### src/rtl/rd_arb_pkg.sv
// Shared types and width helpers for the FIFO read-port burst arbiter.
package rd_arb_pkg;

    typedef enum logic {IDLE, BURST} rd_arb_state_t;

    localparam int MAX_NREQ = 32;

    function automatic int idx_w(input int n);
        return (n < 2) ? 1 : $clog2(n);
    endfunction

    function automatic int cnt_w(input int maxburst);
        return $clog2(maxburst + 1);
    endfunction

    function automatic logic [MAX_NREQ-1:0] onehot(input int idx);
        return MAX_NREQ'(1) << idx;
    endfunction

endpackage

### src/rtl/rr_pick.sv
// Round-robin picker: first set request at or above rr_ptr, wrapping; zero latency, purely combinational.
module rr_pick
    import rd_arb_pkg::*;
#(
    parameter int NREQ = 4,
    parameter int IDW  = idx_w(NREQ)
) (
    input  logic [NREQ-1:0] req,
    input  logic [IDW-1:0]  rr_ptr,
    output logic [IDW-1:0]  winner,
    output logic            any
);

    localparam logic [IDW:0] NREQ_EXT = (IDW+1)'(NREQ);

    logic [NREQ-1:0] rot;
    logic [IDW-1:0]  off;
    logic [IDW:0]    sum;

    always_comb begin
        // rot[i] is the request of consumer (rr_ptr + i) mod NREQ
        rot = NREQ'({req, req} >> rr_ptr);
        off = '0;
        for (int i = NREQ - 1; i >= 0; i--) begin
            if (rot[i]) off = IDW'(i);
        end
        sum = {1'b0, rr_ptr} + {1'b0, off};
        if (sum >= NREQ_EXT) sum = sum - NREQ_EXT;
        winner = sum[IDW-1:0];
    end

    assign any = |req;

endmodule

### src/rtl/rd_burst_arbiter.sv
// Round-robin burst arbiter on the async FIFO read port; req->gnt/rinc 1 cycle, rinc->out_valid 1 cycle.
// Owner's req acts as ready (dropping it stops pops at once); RD_ARB_STATS_EN adds pop/burst counters.
module rd_burst_arbiter
    import rd_arb_pkg::*;
#(
    parameter int NREQ     = 4,
    parameter int DSIZE    = 8,
    parameter int MAXBURST = 4
) (
    input  logic                    rclk,
    input  logic                    rrst_n,
    input  logic [NREQ-1:0]         req,
    input  logic                    rempty,
    input  logic [DSIZE-1:0]        rdata,
    output logic                    rinc,
    output logic [NREQ-1:0]         gnt,
    output logic                    out_valid,
    output logic [DSIZE-1:0]        out_data,
    output logic [$clog2(NREQ)-1:0] out_id
`ifdef RD_ARB_STATS_EN
    ,
    output logic [15:0]             pop_cnt,
    output logic [15:0]             burst_cnt
`endif
);

    localparam int IDW = $clog2(NREQ);
    localparam int CW  = cnt_w(MAXBURST);
    localparam logic [CW-1:0] LAST_CNT = CW'(MAXBURST - 1);

    rd_arb_state_t  state, state_nxt;
    logic [IDW-1:0] owner;
    logic [IDW-1:0] rr_ptr;
    logic [CW-1:0]  cnt;
    logic [IDW-1:0] winner;
    logic           any;
    logic           burst_start;
    logic           burst_end;

    rr_pick #(
        .NREQ (NREQ),
        .IDW  (IDW)
    ) u_pick (
        .req    (req),
        .rr_ptr (rr_ptr),
        .winner (winner),
        .any    (any)
    );

    always_ff @(posedge rclk or negedge rrst_n) begin
        if (!rrst_n) state <= IDLE;
        else         state <= state_nxt;
    end

    always_comb begin
        state_nxt   = state;
        rinc        = 1'b0;
        burst_start = 1'b0;
        burst_end   = 1'b0;
        case (state)
            IDLE: begin
                if (!rempty && any) begin
                    burst_start = 1'b1;
                    state_nxt   = BURST;
                end
            end
            BURST: begin
                rinc = req[owner] & ~rempty;
                // a cycle without a pop (empty or owner not ready) also closes the burst
                if (!rinc || cnt == LAST_CNT) begin
                    burst_end = 1'b1;
                    state_nxt = IDLE;
                end
            end
            default: state_nxt = IDLE;
        endcase
    end

    assign gnt = (state == BURST) ? NREQ'(onehot(int'(owner))) : '0;

    always_ff @(posedge rclk or negedge rrst_n) begin
        if (!rrst_n) begin
            owner  <= '0;
            cnt    <= '0;
            rr_ptr <= '0;
        end else begin
            if (burst_start) begin
                owner <= winner;
                cnt   <= '0;
            end else if (rinc) begin
                cnt <= cnt + CW'(1);
            end
            if (burst_end) begin
                rr_ptr <= (owner == IDW'(NREQ - 1)) ? '0 : owner + IDW'(1);
            end
        end
    end

    always_ff @(posedge rclk or negedge rrst_n) begin
        if (!rrst_n) begin
            out_valid <= 1'b0;
            out_data  <= '0;
            out_id    <= '0;
        end else begin
            out_valid <= rinc;
            if (rinc) begin
                out_data <= rdata;
                out_id   <= owner;
            end
        end
    end

`ifdef RD_ARB_STATS_EN
    always_ff @(posedge rclk or negedge rrst_n) begin
        if (!rrst_n) begin
            pop_cnt   <= '0;
            burst_cnt <= '0;
        end else begin
            if (rinc)        pop_cnt   <= pop_cnt + 16'd1;
            if (burst_start) burst_cnt <= burst_cnt + 16'd1;
        end
    end
`else
    // statistics build option off: no counters
`endif

endmodule

### config.mk
export PLATFORM = ihp-sg13g2
export DESIGN_NAME = rd_burst_arbiter
export DESIGN_NICKNAME = d
export VERILOG_FILES = /design/src/rtl/rd_arb_pkg.sv /design/src/rtl/rr_pick.sv /design/src/rtl/rd_burst_arbiter.sv
export SDC_FILE = /design/constraint.sdc
export NUM_CORES = 1
export LEC_CHECK = 0
export ABC_AREA = 1
export BUFFER_PORTS_ARGS = -buffer_cell sg13g2_buf_4
export CAP_MARGIN = 20
export CORE_AREA = 20 20 83 86
export DETAILED_ROUTE_END_ITERATION = 10
export DIE_AREA = 0 0 103 106
export PLACE_DENSITY = 0.73
export SLEW_MARGIN = 20
export SYNTH_ARGS = -nofsm -noshare
export SYNTH_HDL_FRONTEND = slang
export SYNTH_SLANG_ARGS = --single-unit
### constraint.sdc
create_clock -name rclk -period 1.27 [get_ports rclk]
set_input_delay 0.1905 -clock rclk [delete_from_list [all_inputs] [get_ports rclk]]
set_output_delay 0.1905 -clock rclk [all_outputs]
set_load 0.01 [all_outputs]
# After elaboration in Yosys (flattened, before gate mapping)
# Index checks and enable logic that the tools add are counted.
[word_totals]
reg_bits = 19
in_bits = 15
wordCells = 44
[classes]
addsub = 4
order_cmp = 2
n_eq_ne = 2
shifts = 2
muxes = 18
bitwise = 3
n_reduce_logical = 6
[ops]
columns = ["operator", "count"]
rows = [
  ["$mux 2", 6],
  ["$shr 8x2->4", 1],
  ["$mux 1", 7],
  ["$mux 3", 2],
  ["$mux 4", 1],
  ["$reduce_or 4->1", 1],
  ["$shl 1x2->4 const A", 1],
  ["$add 2x2->3", 1],
  ["$add 3x1->3 const B", 1],
  ["$eq 3x2->1 const B", 1],
  ["$ge 3x3->1 const B", 1],
  ["$lt 2x3->1 const B", 1],
  ["$add 2x1->2 const B", 1],
  ["$bmux 1 s2", 1],
  ["$eq 2x2->1 const B", 1],
  ["$logic_not 1->1", 2],
  ["$not 1->1", 2],
  ["$pmux 1 s2", 1],
  ["$reduce_bool 2->1", 1],
  ["$sub 2x1->2 const B", 1],
  ["$and 1x1->1", 1],
  ["$logic_and 1x1->1", 1],
  ["$logic_or 1x1->1", 1],
]

# Depth between registers and ports, before layout
[logic_depth]
word_depth = 8
mapped_depth = 12
mapped_depth_nobuf = 12

# By module
# Synthesis repeated with hierarchy kept, for this count alone.
[unflattened]
cells_unflattened = 141
hier_area_um2 = 1994.0
[by_module_without_submodules]
columns = ["module", "n_inst", "cells_per_inst", "area_per_inst_um2", "seq_area_each_um2"]
rows = [
  ["rd_burst_arbiter", 1, 100, 1633.0, 930.8],
  ["rr_pick", 1, 41, 361.1, 0.0],
]

# Least setup slack after synthesis
# OpenSTA, ideal clock, no wires.
[synth_timing]
path_type = "reg-to-reg"
from = "register owner[1]"
to = "register out_data[2]"
t_arrival_ns = 0.858
required_time_ns = 1.152
path_slack_ns = 0.294
stages_incl_launch_ff = 8
path_buffers = 1
synth_period_minus_slack_ns = 0.976
cell_sequence = "dfrbpq_1 inv_4 nor2_2 a22oi_1 a21oi_2 nand2_2 buf_8 mux2_1"
[synth_via]
elab_chain_len = 4
[synth_lines]
columns = ["item", "line_no", "source"]
rows = [
  ["start, declared", "rd_burst_arbiter.sv:32", "logic [IDW-1:0] owner;"],
  ["start signal, assigned", "rd_burst_arbiter.sv:88", "owner <= winner;"],
  ["$bmux 1 s2", "rd_burst_arbiter.sv:68", "rinc = req[owner] & ~rempty;"],
  ["$mux 1 (implied by the code)", "rd_burst_arbiter.sv:68", ""],
  ["$and 1x1->1", "rd_burst_arbiter.sv:68", ""],
  ["$mux 1", "rd_burst_arbiter.sv:60", "case (state)"],
  ["end signal, assigned", "rd_burst_arbiter.sv:107", "out_data <= rdata;"],
  ["end, declared", "rd_burst_arbiter.sv:18", "output logic [DSIZE-1:0] out_data,"],
]
# No other way between the ends. The select of a mux whose other input is x is not followed.
# A chain may end at the register's enable or synchronous reset.

# Final worst setup path
[layout_timing]
from = "register owner[1]"
to = "register out_data[3]"
# Same word-level chain as after synthesis.

==> flow_metrics.env <==
export IMPL_n_antenna_cell=0
export IMPL_drt_iter0_markers=83
export IMPL_wl_metal4_um=26
export IMPL_start_kind="register"
export IMPL_fmax_mhz=852
export IMPL_drt_metal2_wl_mm=1.96
export IMPL_holdCritPathClass="primary input to register"
export IMPL_drive_gt1_frac=0.340
export IMPL_ys_ff_latch=19
export IMPL_final_max_slew_viol_count=0
export IMPL_path_class="register to register"
export IMPL_fill_cells=212
export IMPL_p_int_mw=1.72
export IMPL_grt_overflow_total=0
export IMPL_cts_buffers_inserted=5
export IMPL_coreArea_um2=3770
export IMPL_cts_htree_levels=2
export IMPL_clkTransAtPathRegs_ns=0.06
export IMPL_placementRows=16
export IMPL_clk_latency_ns=0.19
export IMPL_cts_tree="built"
export IMPL_die_width_um=103
export IMPL_grt_pass1_wl_mm=5.87
export IMPL_wl_metal3_mm=1.63
export IMPL_wire_per_inst_um=23.2
export IMPL_path_max_fanout=8
export IMPL_yosysWarnings=1
export IMPL_setup_viol=0
export IMPL_slew_headroom=0.873
export IMPL_dieArea_um2=10900
export IMPL_start_util=0.483
export IMPL_finalSetupTns_ns=0
export IMPL_p_leak_nw=101
export IMPL_utilization=0.626
export IMPL_nWellTaps=0
export IMPL_post_route_min_period_ns=1.17
export IMPL_netlist_instances=111
export IMPL_grt_max_degree=9
export IMPL_powerDensity_nw_per_um2=1030
export IMPL_dp_final_hpwl_mm=2.96
export IMPL_power_frac_seq=0.539
export IMPL_netSwitchingFraction=0.290
export IMPL_nets=172
export IMPL_vdd_drop_max_v=0.00738
export IMPL_ys_seq_area_frac=0.511
export IMPL_p_sw_mw=0.702
export IMPL_status="complete, no violations"
export IMPL_cts_buffer_depth=2
export IMPL_synth_cell_types=22
export IMPL_io_buffers=30
export IMPL_ctsHoldBuffers=0
export IMPL_vias_per_cell=5.65
export IMPL_multi_input_area_um2=786
export IMPL_period_share=0.924
export IMPL_fin_skew_ns=0.00921
export IMPL_first_pass_iters=4
export IMPL_tightest_slew_ns=0.318
export IMPL_place_congestion=0.524
export IMPL_postSynthAreaPerCell_um2=16.4
export IMPL_drc=0
export IMPL_maxCapViolations=0
export IMPL_crit_required_ns=1.34
export IMPL_cp_end_kind="register"
export IMPL_drv_fanout=0
export IMPL_cts_sinks=19
export IMPL_regArea_um2=936
export IMPL_area_delta_synth_final_pct=29.8
export IMPL_crit_arrival_ns=1.25
export IMPL_grtUsageTotal=0.0506
export IMPL_rsz0062_at_grt="yes"
export IMPL_reg2reg_slack_ns=0.1
export IMPL_io_pins=31
export IMPL_finalHoldViolCount=0
export IMPL_routed_wl_mm=3.62
export IMPL_grt_pass1_vias=909
export IMPL_synth_nets=126
export IMPL_p_clk_frac=0.087
export IMPL_pwr_share_comb=0.373
export IMPL_grt_antenna_before_repair=0
export IMPL_die_h_um=106
export IMPL_netlist_area_um2=1820
export IMPL_ant_nets=0
export IMPL_num_vias=882
export IMPL_clockRootBuffer="buf_2"
## layout make-up
| class | count | share of cell area |
|---|---|---|
| Sequential cell | 19 | 0.396 |
| Multi-Input combinational cell | 79 | 0.332 |
| Timing Repair Buffer | 40 | 0.215 |
| Inverter | 12 | 0.0353 |
| Clock buffer | 5 | 0.0192 |
| Clock inverter | 1 | 0.00230 |
## critical path: stages, from the launching register on
cell	delay, ns
dfrbpq_2	0.26
nor2_1	0.07
a22oi_1	0.10
a21oi_2	0.10
nand2_2	0.06
buf_1	0.08
buf_1	0.19
mux2_1	0.21
## path summary, 6_finish.rpt
| check | start | endpoint | depth (start not counted) |
|---|---|---|---|
| max | owner[1] | out_data[3] | 7 |
| min in group asynchronous | rrst_n | cnt[2] | 1 |
| min | rdata[6] | out_data[6] | 2 |
| max reg2reg | owner[1] | out_data[3] | 7 |
| max in group asynchronous | rrst_n | out_data[3] | 2 |
| min reg2reg | out_id[1] | out_id[1] | 2 |
## power by group through the flow
stage          clock network, mW  registers (mW)  logic (mW)
2_1_floorplan                  0            1.31       0.504
3_3_place_gp                   0            1.31       0.876
3_5_place_dp                   0            1.31       0.905
4_1_cts                    0.219            1.30       0.908
5_1_grt                    0.243            1.33        1.01
6_report                   0.212            1.31       0.905
## state kept, by name, indices dropped and copies added, names as in the netlist
register,cells
out_valid,1
out_id,2
rr_ptr,2
owner,2
state,1
cnt,3
out_data,8
## stage by stage
stage | setup WS, ns | hold WS, ns | total power, mW | area, um2 | std cells
final | 0.0962 | 0.182 | 2.43 | 2360 | 156
after detailed placement | 0.0925 | 0.288 | 2.22 | 2280 | 146
after CTS | 0.0132 | 0.177 | 2.43 | 2330 | 152
after global routing | -0.0230 | 0.162 | 2.59 | 2360 | 156
after global placement | 0.167 | 0.288 | 2.18 | 2280 | 146
after floorplan | 0.294 | 0.278 | 1.82 | 1820 | 111
## per-layer routing
layer   global-route usage  share of wire
Metal2               0.136           0.54
Metal3              0.0757           0.45
Metal4                   0         0.0072
Metal5                   0              0
## cell families after synthesis
| family | synth area share |
|---|---|
| simple gates | 0.266 |
| flops | 0.511 |
| mux | 0.0827 |
| compound gates | 0.0826 |
| buf+inv | 0.0578 |
## cell usage after synthesis
| cell | count | area, um2 |
|---|---|---|
| a21oi_1 | 2 | 18.1 |
| a21oi_2 | 2 | 29.0 |
| a22oi_1 | 2 | 21.7 |
| and2_1 | 1 | 9.07 |
| buf_8 | 1 | 23.6 |
| dfrbpq_1 | 19 | 931 |
| inv_1 | 9 | 49.0 |
| inv_4 | 3 | 32.7 |
| mux2_1 | 5 | 90.7 |
| mux2_2 | 3 | 59.9 |
| nand2_1 | 24 | 174 |
| nand2_2 | 2 | 21.8 |
| nand2b_1 | 1 | 9.07 |
| nand3_1 | 11 | 99.8 |
| nand3b_1 | 2 | 25.4 |
| nor2_1 | 4 | 29.0 |
| nor2_2 | 2 | 21.8 |
| nor2b_2 | 1 | 12.7 |
| nor3_1 | 6 | 54.4 |
| nor3_2 | 1 | 16.3 |
| nor4_1 | 1 | 10.9 |
| o21ai_1 | 9 | 81.6 |
## cells in the final DEF, fill, tap and decap left out
cell type  count
inv_4          3
nor2_2         2
buf_4         30
nor3_1         6
nand3_1       11
nand2_2        2
nor4_1         1
mux2_1         5
buf_2          5
nor2b_2        1
and2_1         1
dfrbpq_1      16
mux2_2         3
nor2_1         4
a22oi_1        2
dfrbpq_2       3
inv_1          9
nor3_2         1
nand3b_1       2
a21oi_1        2
a21oi_2        2
nand2b_1       1
nand2_1       24
inv_2          1
o21ai_1        9
buf_1         10
## repair_timing
item,CTS,global route
resized for setup,1,3
gates cloned,0,0
setup buffers,0,4
pin swaps,0,0
setup endpoints to repair,1,7
Power figures use the tool's default switching activity.
